--- src/rtl/mult32_seq_pkg.sv ---
// Shared definitions for the sequential shift-add multiplier:
// FSM state encodings and the default operand / counter widths.
package mult32_seq_pkg;

    localparam int MULT_WIDTH = 32;
    localparam int MULT_CNT_W = 6;

    typedef enum logic [1:0] {
        IDLE = 2'd0,
        BUSY = 2'd1,
        DONE = 2'd2
    } state_t;

endpackage

--- src/rtl/and32.sv ---
// 32-bit bitwise AND used to gate the multiplicand with the current
// multiplier bit, forming one partial product per iteration.
module and32 (
    input  logic [31:0] i_a,
    input  logic [31:0] i_b,
    output logic [31:0] o_out
);

    assign o_out = i_a & i_b;

endmodule

--- src/rtl/mult32_seq.sv ---
// Sequential 32x32 unsigned shift-add multiplier with a start/done handshake.
// One partial product is accumulated into {hi,lo} per BUSY cycle.
module mult32_seq
    import mult32_seq_pkg::*;
#(
    parameter int WIDTH = MULT_WIDTH,
    parameter int CNT_W = MULT_CNT_W
) (
    input  logic               clk,
    input  logic               reset,
    input  logic               start,
    input  logic [WIDTH-1:0]   multiplicand,
    input  logic [WIDTH-1:0]   multiplier,
    output logic               busy,
    output logic               done,
    output logic [2*WIDTH-1:0] product
);

    state_t             r_state;
    state_t             w_nextState;
    logic [WIDTH-1:0]   r_a;
    logic [WIDTH-1:0]   r_hi;
    logic [WIDTH-1:0]   r_lo;
    logic [CNT_W-1:0]   r_count;
    logic [WIDTH-1:0]   w_pp;
    logic [WIDTH:0]     w_sum;
    logic               w_accept;
    logic               w_lastIter;

    // start is only honoured outside BUSY, so an in-flight product is never disturbed
    assign w_accept   = (r_state != BUSY) && start;
    assign w_lastIter = (r_count == CNT_W'(WIDTH - 1));

    and32 u_and32 (
        .i_a   (r_a),
        .i_b   ({WIDTH{r_lo[0]}}),
        .o_out (w_pp)
    );

    assign w_sum = {1'b0, r_hi} + {1'b0, w_pp};

    always_ff @(posedge clk) begin
        if (reset) begin
            r_state <= IDLE;
        end else begin
            r_state <= w_nextState;
        end
    end

    always_comb begin
        w_nextState = r_state;
        case (r_state)
            IDLE:    if (start)      w_nextState = BUSY;
            BUSY:    if (w_lastIter) w_nextState = DONE;
            DONE:    if (start)      w_nextState = BUSY;
            default:                 w_nextState = IDLE;
        endcase
    end

    // The adder carry shifts into the top of hi, so nothing is lost across 32 steps
    always_ff @(posedge clk) begin
        if (reset) begin
            r_a     <= '0;
            r_hi    <= '0;
            r_lo    <= '0;
            r_count <= '0;
        end else if (w_accept) begin
            r_a     <= multiplicand;
            r_hi    <= '0;
            r_lo    <= multiplier;
            r_count <= '0;
        end else if (r_state == BUSY) begin
            {r_hi, r_lo} <= {w_sum, r_lo[WIDTH-1:1]};
            r_count      <= r_count + CNT_W'(1);
        end
    end

    assign busy    = (r_state == BUSY);
    assign done    = (r_state == DONE);
    assign product = {r_hi, r_lo};

endmodule
--- config.mk ---
export PLATFORM = asap7
export DESIGN_NAME = mult32_seq
export DESIGN_NICKNAME = d
export VERILOG_FILES = /design/src/rtl/mult32_seq_pkg.sv /design/src/rtl/and32.sv /design/src/rtl/mult32_seq.sv
export SDC_FILE = /design/constraint.sdc
export NUM_CORES = 1
export LEC_CHECK = 0
export ABC_CLOCK_PERIOD_IN_PS = 840
export BUFFER_PORTS_ARGS = -buffer_cell BUFx2_ASAP7_75t_R
export CORE_MARGIN = 2
export CORE_UTILIZATION = 55
export CORNER = WC
export CTS_BUF_LIST = BUFx4_ASAP7_75t_R BUFx8_ASAP7_75t_R
export DETAILED_ROUTE_END_ITERATION = 8
export GPL_TIMING_DRIVEN = 0
export PLACE_DENSITY = 0.78
export SLEW_MARGIN = 0
export SYNTH_ARGS = -nofsm -noshare
export SYNTH_HDL_FRONTEND = slang
export SYNTH_SLANG_ARGS = --single-unit
--- constraint.sdc ---
# times in ps, capacitances in fF
create_clock -name clk -period 840 [get_ports clk]
set_input_delay 42 -clock clk [delete_from_list [all_inputs] [get_ports clk]]
set_output_delay 42 -clock clk [all_outputs]
set_load 0.5 [all_outputs]
==> results of run 1 <==
==> layout by cell type (no fill, tap or decap), types with 4 or more instances in the layout <==
master,synthesis,layout
AND2x2,39,39
AND3x1,46,46
AND4x1,8,8
AO21x1,95,95
AO221x1,7,7
AO31x2,22,22
AO32x1,11,11
AOI211x1,32,32
AOI21x1,15,15
BUFx2,116,308
BUFx3,4,5
BUFx4,0,9
DFFHQNx1,104,104
INVx1,90,90
MAJx2,21,21
NAND2x1,69,69
NOR2x1,54,54
OA211x2,88,88
OA21x2,13,13
OAI21x1,15,15
OAI22x1,9,9
OR2x2,25,25
OR3x1,24,24
OR4x1,4,4
XNOR2x2,46,46
XOR2x2,34,34
==> worst max-delay path, stage by stage (launching register included) <==
cell and delay (ps):
DFFHQNx1 102, BUFx12f 38, BUFx6f 38, BUFx3 70, BUFx3 71, OR2x2 48, FAx1 37, INVx1 39
OR3x1 42, OAI21x1 19, OA211x2 50, OA22x2 52, AOI22x1 58, XNOR2x2 70, OA211x2 49, BUFx2 30
==> metrics by stage <==
| stage | std cells | utilization [%] | setup slack (ps) | hold WS, ps |
|---|---|---|---|---|
| floorplan | 1023 | - | 73.55 | 77.31 |
| global placement | 1264 | 61.97 | -34.87 | 90.16 |
| detailed placement | 1264 | 61.97 | -41.02 | 90.26 |
| CTS | 1314 | 64.64 | 27.04 | 0.02755 |
| global route | 1342 | 65.55 | 1.122 | -0.2373 |
| finish | 1342 | 65.55 | 22.02 | 5.511 |
==> sequential cells by signal, summed over array words and instances, names as in the netlist <==
signal,flops
r_a,32
r_count,6
r_hi,32
r_lo,32
r_state,2
==> cell type report <==
class / count / share of cell area [%]
Buffer: 125 / 6.824
Clock buffer: 9 / 0.6286
Inverter: 92 / 2.774
Multi-Input combinational cell: 701 / 55.41
Clock inverter: 7 / 1.736
Tap cell: 110 / 2.195
Timing Repair Buffer: 194 / 9.678
Sequential cell: 104 / 20.75
==> timing repair <==
item,4_1_cts,5_1_grt
resized for setup,1,0
hold buffers,35,28
setup endpoints to repair,11,0
endpoints found under the hold margin,33,28
==> worst max-delay path by stage <==
| stage | startpoint | endpoint | slack [ps] | cells after the start |
|---|---|---|---|---|
| 6_report | r_lo[0]$_SDFFE_PP0P_ | r_hi[13]$_SDFFE_PP0P_ | 22 | 15 |
| 5_1_grt | r_lo[0]$_SDFFE_PP0P_ | r_hi[29]$_SDFFE_PP0P_ | 1 | 15 |
| 4_1_cts | r_lo[0]$_SDFFE_PP0P_ | r_hi[29]$_SDFFE_PP0P_ | 27 | 15 |
| 3_5_place_dp | r_lo[0]$_SDFFE_PP0P_ | r_hi[29]$_SDFFE_PP0P_ | -41 | 16 |
| 3_3_place_gp | r_lo[0]$_SDFFE_PP0P_ | r_hi[29]$_SDFFE_PP0P_ | -35 | 16 |
| 2_1_floorplan | r_lo[0]$_SDFFE_PP0P_ | r_hi[29]$_SDFFE_PP0P_ | 74 | 16 |
==> per-layer routing <==
layer / vias up / GRT usage, %
M2: 5511 / 23.72
M3: 721 / 20.98
M6: 0 / 0
M5: 0 / 3.187
M1: 3900 / -
M4: 126 / 2.025
M7: - / 0
==> report_power, final <==
part / switching (uW) / leakage, uW / internal (uW)
logic: 43.0 / 1.57 / 47.7
clock network: 52.0 / 0.0363 / 23.7
registers: 8.56 / 0.283 / 125
total: 104 / 1.89 / 197
==> cell families (layout without fill, tap and decap cells) <==
| group | count (synthesis) | count (layout) | share of synthesized area [%] |
|---|---|---|---|
| compound gates | 319 | 319 | 31.74 |
| simple gates | 277 | 277 | 19.83 |
| buf+inv | 218 | 427 | 11.23 |
| flops | 104 | 104 | 24.19 |
| xor+xnor | 83 | 83 | 10.65 |
| fa+ha+maj | 22 | 22 | 2.360 |
==> summary.txt, run 1 <==
Critical path
  • Worst endpoint required time: approximately 950 ps
  • Critical R2R Launch: r_lo[0]$_SDFFE_PP0P_
  • Crit path capture type: flop
  • Register-to-register setup slack: 22 ps
  • Crit-path max FO: 19
  • Reg-to-Reg End: r_hi[13]$_SDFFE_PP0P_
  • Type of element launching the critical path: flop
  • Cell count of the worst reg-to-reg path: 15
  • Worst path arrival time: 925 ps
  • WS Path Type: reg2reg

Drt
  • M2 Routed Length: ~1200 um
  • Total length of routed wires: between 3000 and 4000 um
  • Routed length on M4: about 310 um
  • First-pass iteration count of the detailed router: 4
  • Remaining antenna violation count: 0
  • Routed M3 length: 1571 um
  • Number of DRC violations after detailed routing: 0
  • DRC violation total after the first TritonRoute iteration: approximately 200
  • Via total after detailed routing: 10258
  • Routed wire length per instance: around 2.4 um
  • Via-per-instance ratio: between 7 and 8
  • Top metal layer carrying routed signals: M5

Layout
  • Area of all sequential standard cells: slightly above 30 um2
  • Share of final-layout standard cells stronger than drive strength 1: between 50% and 60%
  • Final nets: ~1300
  • Filler Cells Inserted: 1231
  • Final std cell area, no fill: between 100 and 150 um2
  • Number of inserted diodes: 0
  • Multi-input gate area: 80.98 um2
  • Area growth from synthesis to final layout: 16.55%

Timing
  • Number of pins exceeding their max-slew limit in the final report: 0
  • Worst Tran Pin Value: ~150 ps
  • Final count of negative-setup-slack endpoints: 0
  • Worst clock skew on the final layout: 10.11 ps
  • Accumulated negative setup slack: 0 ps
  • Normalized max-slew margin: about 53%
  • Tcrit/Tclk final: 97.38%
  • Period minus WS final: 818.0 ps
  • RSZ-0062 raised after global routing: no
  • Hold Vio Cnt, Final: 0
  • Highest clock rate: around 1200 MHz

Placed design
  • Routability cong.: between 0.6 and 0.7
  • Port Buffer Count: 131
  • Instance area at placement: between 100 and 150 um2
  • Hpwl dp: between 2000 and 2500 um

Floorplan
  • Floorplan die area: between 300 and 400 um2
  • Die boundary width: 19.10 um
  • Vertical die dimension: between 15 and 20 um
  • Number of I/O pins: about 130
  • Number of standard-cell rows in the floorplan: 55
  • Starting density of the core: between 50% and 60%
  • Core region area: ~220 um2

Clocking
  • Clk Latency, worst-skew pair: 107 ps
  • Clock tree sinks: approximately 100
  • Total CTS buffers: 9
  • Buffer levels on the longest clock path: 2
  • Post CTS Setup Buffer Count: 0
  • Clock tree from TritonCTS: done
  • Clk slew on worst S/H paths: ~60 ps
  • Maximum level of the CTS H-tree: 3
  • CTS root buf: BUFx4

Synthesis
  • Most area-consuming cells after synthesis: DFFHQNx1 (24%), OA211x2 (8.2%), BUFx2 (6.7%), AO21x1 (6.6%), XNOR2x2 (5.9%)
  • Flip-flop and latch count after synthesis: 104
  • Avg Inst Size Synth: 0.1226 um2
  • Most common library cells after synthesis: BUFx2 (116), DFFHQNx1 (104), AO21x1 (95), INVx1 (90), OA211x2 (88)
  • Post-Syn Nets: roughly 1100
  • Async set-or-reset flop fraction in the synthesized netlist: 0%
  • Cell with the most instances after synthesis: BUFx2
  • Synth area leader: DFFHQNx1
  • Fraction of the yosys area taken by sequential cells: approximately a quarter
  • Number of distinct library cell variants in the gate-level netlist after synthesis: 43
  • Post-Syn Instances: approximately 1000
  • Netlist Area Pre-Place: about 130 um2
  • Yosys Warn Count: 1
  • Proportion of netlist area held by the largest area contributor: between 20 and 25%
  • Leading register cell type out of synthesis: DFFHQNx1

Hold path
  • Worst Hold Path Cells: 3
  • HP Start: multiplicand[28]
  • WHS Endpoint: r_a[28]$_SDFFE_PP0P_
  • Class of the worst hold path: in2reg

Run
  • Count of max-cap constraint violations: 0

Outcome
  • Result of the run: complete, no violations

Power
  • PwrDens: around 2100 nW/um2
  • Post-layout power: about 300 uW
  • Largest voltage drop on the vdd net: 0.8955 mV
  • Leakage: 1.893 uW

GRT
  • Maximum number of pins on one net before global-route repair: 24
  • Wire length of the first global-routing pass: ~4800 um
  • Via count of the first global-routing pass: between 9000 and 10000
  • Overall routing resource usage: between 10% and 20%
  • Gr ovfl total: 0
No activity file was read; power rests on OpenSTA's default activity.
==> run 2, diff against run 1 <==
- ABC_AREA: unset -> 1
- CORE_ASPECT_RATIO: unset -> 0.5
- PLACE_DENSITY: 0.78 -> 0.79
==> run 2 against run 1 <==
  * Synthesized area is 10% lower
  * Fmax grew 35%
  * Count of clock-buffer cells in the layout increased by 1
  * Total power fell by 11%
  * Non-clock buffer count down 69
  * Sequential power hardly changed
  * Final cell count fell by 9.1%
  * Utilization increased by 1.2 points
  * Critical path type unchanged
  * Critical endpoint is now r_hi[29]$_SDFFE_PP0P_
  * Highest routed layer unchanged
==> summary.txt, run 2 <==
Synthesis
  • Most area-consuming cells after synthesis: DFFHQNx1 (27%), AOI21x1 (9.5%), OAI21x1 (8.4%), OA21x2 (7.1%), INVx1 (6.1%)
  • Dominant combinational cell family by area after synthesis: compound AO/OA/AOI/OAI gates
  • Number of distinct library cell variants in the gate-level netlist after synthesis: 35
  • Yosys Warn Count: 1
  • Synth area leader: DFFHQNx1
  • Leading register cell type out of synthesis: DFFHQNx1
  • Most common library cells after synthesis: INVx1 (158), DFFHQNx1 (104), AOI21x1 (92), OAI21x1 (81), OA21x2 (78)
  • Avg Inst Size Synth: approximately 0.12 um2
  • Post-synthesis compound-gate area fraction: about 34%
  • Fraction of the yosys area taken by sequential cells: 26.89%
  • Cell with the most instances after synthesis: INVx1
  • Fraction of the mapped netlist area in adder cells: less than 1%
  • Share of the synthesized netlist area taken by xor and xnor gates: 2.870%
  • Simple-gate share of the synthesized area: 24.76%
  • Async set-or-reset flop fraction in the synthesized netlist: 0%
  • Proportion of netlist area held by the largest area contributor: a little over a quarter
  • Post-Syn Instances: between 900 and 1000
  • Netlist Area Pre-Place: 112.8 um2
  • Post-Syn Nets: between 1000 and 1500
  • Flip-flop and latch count after synthesis: between 100 and 150

Timing
  • Worst clock skew on the final layout: about 8.3 ps
  • Period minus WS final: 606.3 ps
  • RSZ-0062 raised after global routing: no
  • Number of pins exceeding their max-slew limit in the final report: 0
  • Accumulated negative setup slack: 0 ps
  • Normalized max-slew margin: a little under three fifths
  • Worst setup margin: 233.7 ps
  • Hold Vio Cnt, Final: 0
  • Highest clock rate: around 1600 MHz
  • Tcrit/Tclk final: between 70% and 80%
  • Worst Tran Pin Value: 142.6 ps
  • Final count of negative-setup-slack endpoints: 0

Floorplan
  • Starting density of the core: a little under three fifths
  • Floorplan die area: 342.5 um2
  • Number of I/O pins: between 100 and 150
  • Number of standard-cell rows in the floorplan: 36
  • Core region area: 196.3 um2
  • Die boundary width: about 24 um
  • Vertical die dimension: ~14 um

Critical path
  • Register-to-register setup slack: 234 ps
  • Worst endpoint required time: between 900 and 1000 ps
  • Crit path capture type: flop
  • WS Path Type: reg2reg
  • Worst path arrival time: a little under 700 ps
  • Crit-path max FO: 10
  • Type of element launching the critical path: flop

Layout
  • Most used cells in the layout excluding fill and tap cells: BUFx2 (241), INVx1 (158), DFFHQNx1 (104)
  • Area of all sequential standard cells: between 30 and 40 um2
  • Filler Cells Inserted: roughly 1000
  • Multi-input gate area: roughly 70 um2
  • Area growth from synthesis to final layout: 16.14%
  • Number of inserted diodes: 0
  • Final nets: approximately 1200
  • Number of cells in the finished layout apart from fillers: between 1000 and 1500
  • Biggest regs: r_a: 32 flops, r_hi: 32 flops, r_lo: 32 flops
  • Most common cell after layout, fill and taps aside: BUFx2
  • Share of final-layout standard cells stronger than drive strength 1: a little over two fifths
  • Final cell utilization of the core: 66.71%

GRT
  • Via count of the first global-routing pass: approximately 8500
  • Overall routing resource usage: 9.894%
  • Wire length of the first global-routing pass: 4350 um
  • Maximum number of pins on one net before global-route repair: 18
  • Gr ovfl total: 0

Placed design
  • Hpwl dp: roughly 2200 um
  • Routability cong.: roughly 0.6
  • Port Buffer Count: roughly 130
  • Count of placed standard cells including taps: approximately 1100
  • Setup slack at placement: 245.7 ps

Drt
  • Total length of routed wires: 2753 um
  • Via-per-instance ratio: around 7.3
  • Via total after detailed routing: ~8900
  • Routed wire length per instance: 2.257 um
  • Number of DRC violations after detailed routing: 0
  • First-pass iteration count of the detailed router: 4
  • Remaining antenna violation count: 0
  • DRC violation total after the first TritonRoute iteration: 140

Clocking
  • Total CTS buffers: 9
  • CTS root buf: BUFx4
  • Clock tree sinks: around 100
  • Post CTS Setup Buffer Count: 0
  • Clk slew on worst S/H paths: between 40 and 50 ps
  • Buffer levels on the longest clock path: 2
  • Clk Latency, worst-skew pair: slightly above 100 ps
  • Hold-fix buffer count after cts: between 60 and 70
  • Clock tree from TritonCTS: done
  • Maximum level of the CTS H-tree: 3
  • Cts repair resizes: 0

Power
  • Largest voltage drop on the vdd net: a little over 0.9 mV
  • Leakage: 1.683 uW
  • PwrDens: 2056 nW/um2

Run
  • Count of max-cap constraint violations: 0

Hold path
  • Class of the worst hold path: in2reg

Outcome
  • Result of the run: complete, no violations
run 2: layer usage:
metal / global-route usage, % / vias up / part of all wire [%] / routed length (um)
M7: 0 / - / 0 / 0
M6: 0 / 0 / 0 / 0
M5: 2.622 / 0 / 4.0 / 109
M4: 4.922 / 111 / 13 / 368
M3: 19.49 / 598 / 47 / 1290
M2: 21.15 / 4702 / 36 / 984
M1: - / 3460 / - / -
run 2: worst paths after layout:
check                                             start                       to  cells past startpoint
worst min register to register  r_count[2]$_SDFFE_PP0P_  r_count[2]$_SDFFE_PP0P_                      2
worst max-delay path               r_lo[0]$_SDFFE_PP0P_    r_hi[29]$_SDFFE_PP0P_                     13
worst min-delay path                    multiplicand[7]      r_a[7]$_SDFFE_PP0P_                      3
worst max register to register     r_lo[0]$_SDFFE_PP0P_    r_hi[29]$_SDFFE_PP0P_                     13
run 2: where the power goes:
| part | leakage (uW) | internal [uW] | switching (uW) | total (uW) |
|---|---|---|---|---|
| clock network | 0.0251 | 20.0 | 42.1 | 62.2 |
| registers | 0.281 | 124 | 6.36 | 131 |
| logic | 1.38 | 36.0 | 38.6 | 75.9 |
| total | 1.68 | 180 | 87.0 | 269 |
run 2: logic make-up after synthesis:
| logic type | Yosys count |
|---|---|
| xor gates and xnor gates | 20 |
| adders and majority gates | 1 |
| buffers and inverters | 217 |
| AOI/OAI and AO/OA | 352 |
| DFF | 104 |
| and+or+nand+nor | 242 |
run 2: worst max-delay path: stages, from the launching register on:
cell      delay, ps
DFFHQNx1         99
BUFx12f          44
BUFx12f          38
BUFx12f          37
NOR3x1           30
INVx1            26
FAx1             54
NAND3x1          27
OAI21x1          39
AOI21x1          38
OAI21x1          63
AND2x2           50
OAI21x1          16
AOI21x1          19
run 2: through the flow:
step	hold WS, ps	area, um2	power [uW]
after floorplan	33.32	112.8	190.4
after global placement	69.90	124.5	206.6
after detailed placement	70.86	124.5	207.5
after CTS	3.979	130.9	269.5
after global routing	0.07794	131.0	277.0
final	8.786	131.0	269.2
run 2: cell type report:
cell class	instances	share of cell area [%]
clock buffers	10	0.7793
flip-flops and latches	104	23.16
plain buffers	53	4.030
well taps	72	1.603
clock inverters	5	0.5455
inverters	164	5.611
multi-input cells	615	53.31
repair buffers	197	10.97
==> run 3, diff against run 2 <==
- ABC_CLOCK_PERIOD_IN_PS: 840 -> 535
- CORE_UTILIZATION: 55 -> 54
- PLACE_DENSITY: 0.79 -> 0.81
- clock period: 840 -> 535 ps (I/O delays scaled with it)
==> run 3 against run 2 <==
  * The run now ends with setup timing unresolved
  * Sequential power up 58%
  * Design area up 7.6%
  * Utilization up 2.6 points
  * Global-route usage up 0.27 points
  * Critical endpoint is now r_hi[21]$_SDFFE_PP0P_
==> summary.txt, run 3 (synthesis gave the netlist of run 2 again) <==
Drt
  • Total length of routed wires: around 2900 um
  • Via-per-instance ratio: between 7 and 8
  • DRC violation total after the first TritonRoute iteration: 185
  • First-pass iteration count of the detailed router: 4
  • Number of DRC violations after detailed routing: 0
  • Remaining antenna violation count: 0
  • Routed wire length per instance: ~2.2 um
  • Via total after detailed routing: 9380

Timing
  • Worst setup margin: -23.68 ps
  • Normalized max-slew margin: a little under three fifths
  • Worst-case hold slack: between 7 and 8 ps
  • Number of pins exceeding their max-slew limit in the final report: 0
  • Hold Vio Cnt, Final: 0
  • Accumulated negative setup slack: -130.9 ps
  • Worst clock skew on the final layout: 8.929 ps
  • Worst Tran Pin Value: 139.2 ps
  • RSZ-0062 raised after global routing: yes
  • Final count of negative-setup-slack endpoints: 16
  • Period minus WS final: 558.7 ps
  • Highest clock rate: about 1800 MHz
  • Tcrit/Tclk final: 104.4%

Placed design
  • Hpwl dp: between 2000 and 2500 um
  • Setup slack at placement: -61.53 ps
  • Port Buffer Count: approximately 130
  • Routability cong.: 0.6070

GRT
  • M3 Track Usage GR: between 20% and 30%
  • Overall routing resource usage: around a tenth
  • Global Route M4 Usage: around 4.6%
  • Wire length of the first global-routing pass: 4476 um
  • M2 usage in global routing: between 20% and 30%
  • Maximum number of pins on one net before global-route repair: 20
  • Gr busiest metal: M2
  • Gr ovfl total: 0
  • Via count of the first global-routing pass: 8912

Outcome
  • Result of the run: finished, violations left
  • Violated checks: setup timing

Critical path
  • Crit path capture type: flop
  • Worst path arrival time: about 640 ps
  • Critical-path cell list: BUFx12, BUFx12f, BUFx12f, NOR2x2, INVx2, FAx1, NAND3x1, OAI21x1, AOI21x1, OAI21x1, AND2x2, OAI21x1, AOI21x1
  • Type of element launching the critical path: flop
  • Crit-path max FO: 5
  • Cell type with the highest occurrence count on the critical path: OAI21x1
  • Worst endpoint required time: 619 ps
  • WS Path Type: reg2reg
  • Cell at the slowest stage of the critical path: DFFHQNx1
  • Critical R2R Launch: r_lo[0]$_SDFFE_PP0P_
  • Reg-to-Reg End: r_hi[21]$_SDFFE_PP0P_
  • Highest cell delay on the worst timing path: a little over 90 ps
  • Register-to-register setup slack: -24 ps
  • Cell count of the worst reg-to-reg path: 13

Floorplan
  • Die boundary width: ~24 um
  • Core region area: 203.4 um2
  • Number of standard-cell rows in the floorplan: 37
  • Number of I/O pins: ~130
  • Floorplan die area: roughly 350 um2
  • Vertical die dimension: roughly 14 um
  • Starting density of the core: between 50 and 60%

Power
  • PwrDens: 3087 nW/um2
  • Largest voltage drop on the vdd net: approximately 1.4 mV
  • Relative contribution of sequential cells to total power: between 40 and 50%
  • Power Internal: between 200 and 300 uW
  • Post-layout power: roughly 430 uW
  • Sw Ratio: 33.34%
  • Leakage: 1.843 uW
  • Part of the power in the clock network: between 20% and 30%
  • Share of power burned in combinational logic: between 20 and 30%
  • Net switching component of the power: 145.0 uW

Clocking
  • Maximum level of the CTS H-tree: 3
  • Clk Latency, worst-skew pair: 108 ps
  • Buffer levels on the longest clock path: 2
  • Clock tree sinks: 104
  • Clock tree from TritonCTS: done
  • CTS root buf: BUFx4
  • Clk slew on worst S/H paths: between 50 and 60 ps
  • Total CTS buffers: 9

Hold path
  • WHS Endpoint: r_lo[31]$_SDFFE_PP0P_
  • Class of the worst hold path: in2reg
  • Worst Hold Path Cells: 5
  • HP Start: reset

Layout
  • Biggest regs: r_a: 32 flops, r_hi: 32 flops, r_lo: 32 flops
  • Area of all sequential standard cells: between 30 and 40 um2
  • Most used cells in the layout excluding fill and tap cells: BUFx2 (328), INVx1 (152), DFFHQNx1 (104)
  • Filler Cells Inserted: 1009
  • Most common cell after layout, fill and taps aside: BUFx2
  • Area growth from synthesis to final layout: 24.93%
  • Share of final-layout standard cells stronger than drive strength 1: 50.80%
  • Multi-input gate area: 71.72 um2
  • Final nets: approximately 1300
  • Number of inserted diodes: 0

Run
  • Count of max-cap constraint violations: 0
## run 3: power groups by stage
stage	clock [uW]	combinational, uW	sequential, uW
floorplan	0	86.0	212
detailed placement	0	111	213
finish	99.4	129	207
global route	106	134	208
global placement	0	110	213
CTS	99.7	126	206
## run 3: worst max path at each step
| stage | from | endpoint |
|---|---|---|
| after CTS | r_lo[0]$_SDFFE_PP0P_ | r_hi[27]$_SDFFE_PP0P_ |
| after floorplan | r_lo[0]$_SDFFE_PP0P_ | r_hi[19]$_SDFFE_PP0P_ |
| after detailed placement | r_lo[0]$_SDFFE_PP0P_ | r_hi[29]$_SDFFE_PP0P_ |
| after global placement | r_lo[0]$_SDFFE_PP0P_ | r_hi[29]$_SDFFE_PP0P_ |
| after global routing | r_lo[0]$_SDFFE_PP0P_ | r_hi[21]$_SDFFE_PP0P_ |
| final | r_lo[0]$_SDFFE_PP0P_ | r_hi[21]$_SDFFE_PP0P_ |
## run 3: layout make-up
class | instances | area share [%]
Multi-Input combinational cell | 615 | 50.91
Sequential cell | 104 | 21.53
Timing Repair Buffer | 297 | 15.65
Inverter | 164 | 5.278
Buffer | 52 | 3.581
Tap cell | 74 | 1.532
Clock inverter | 7 | 0.8694
Clock buffer | 9 | 0.6520
## run 3: critical path, delay by kind of cell (launching register included)
kind,cells,cell delay (ps)
compound gates,5,163
fa+ha+maj,1,57
buf+inv,4,125
flops,1,91
simple gates,3,94
## run 3: per-layer routing
layer,vias up,routed length [um]
M4,99,350
M3,619,1458
M7,-,0
M1,3653,-
M6,0,0
M2,5007,1023
M5,2,80
## run 3: metrics by stage
stage / util, % / std cells / instance area [um2]
final: 69.27 / 1322 / 140.9
after global routing: 69.27 / 1322 / 140.9
after floorplan: - / 936 / 112.9
after detailed placement: 61.29 / 1142 / 124.6
after CTS: 67.85 / 1302 / 138.0
after global placement: 61.29 / 1142 / 124.6
## run 3: timing repair
action | 4_1_cts | 5_1_grt
pin swaps | 25 | 32
endpoints found under the setup margin | 14 | 44
resized for setup | 14 | 21
setup buffers | 17 | 19
hold buffers | 128 | 1
hold endpoints to repair | 66 | 1
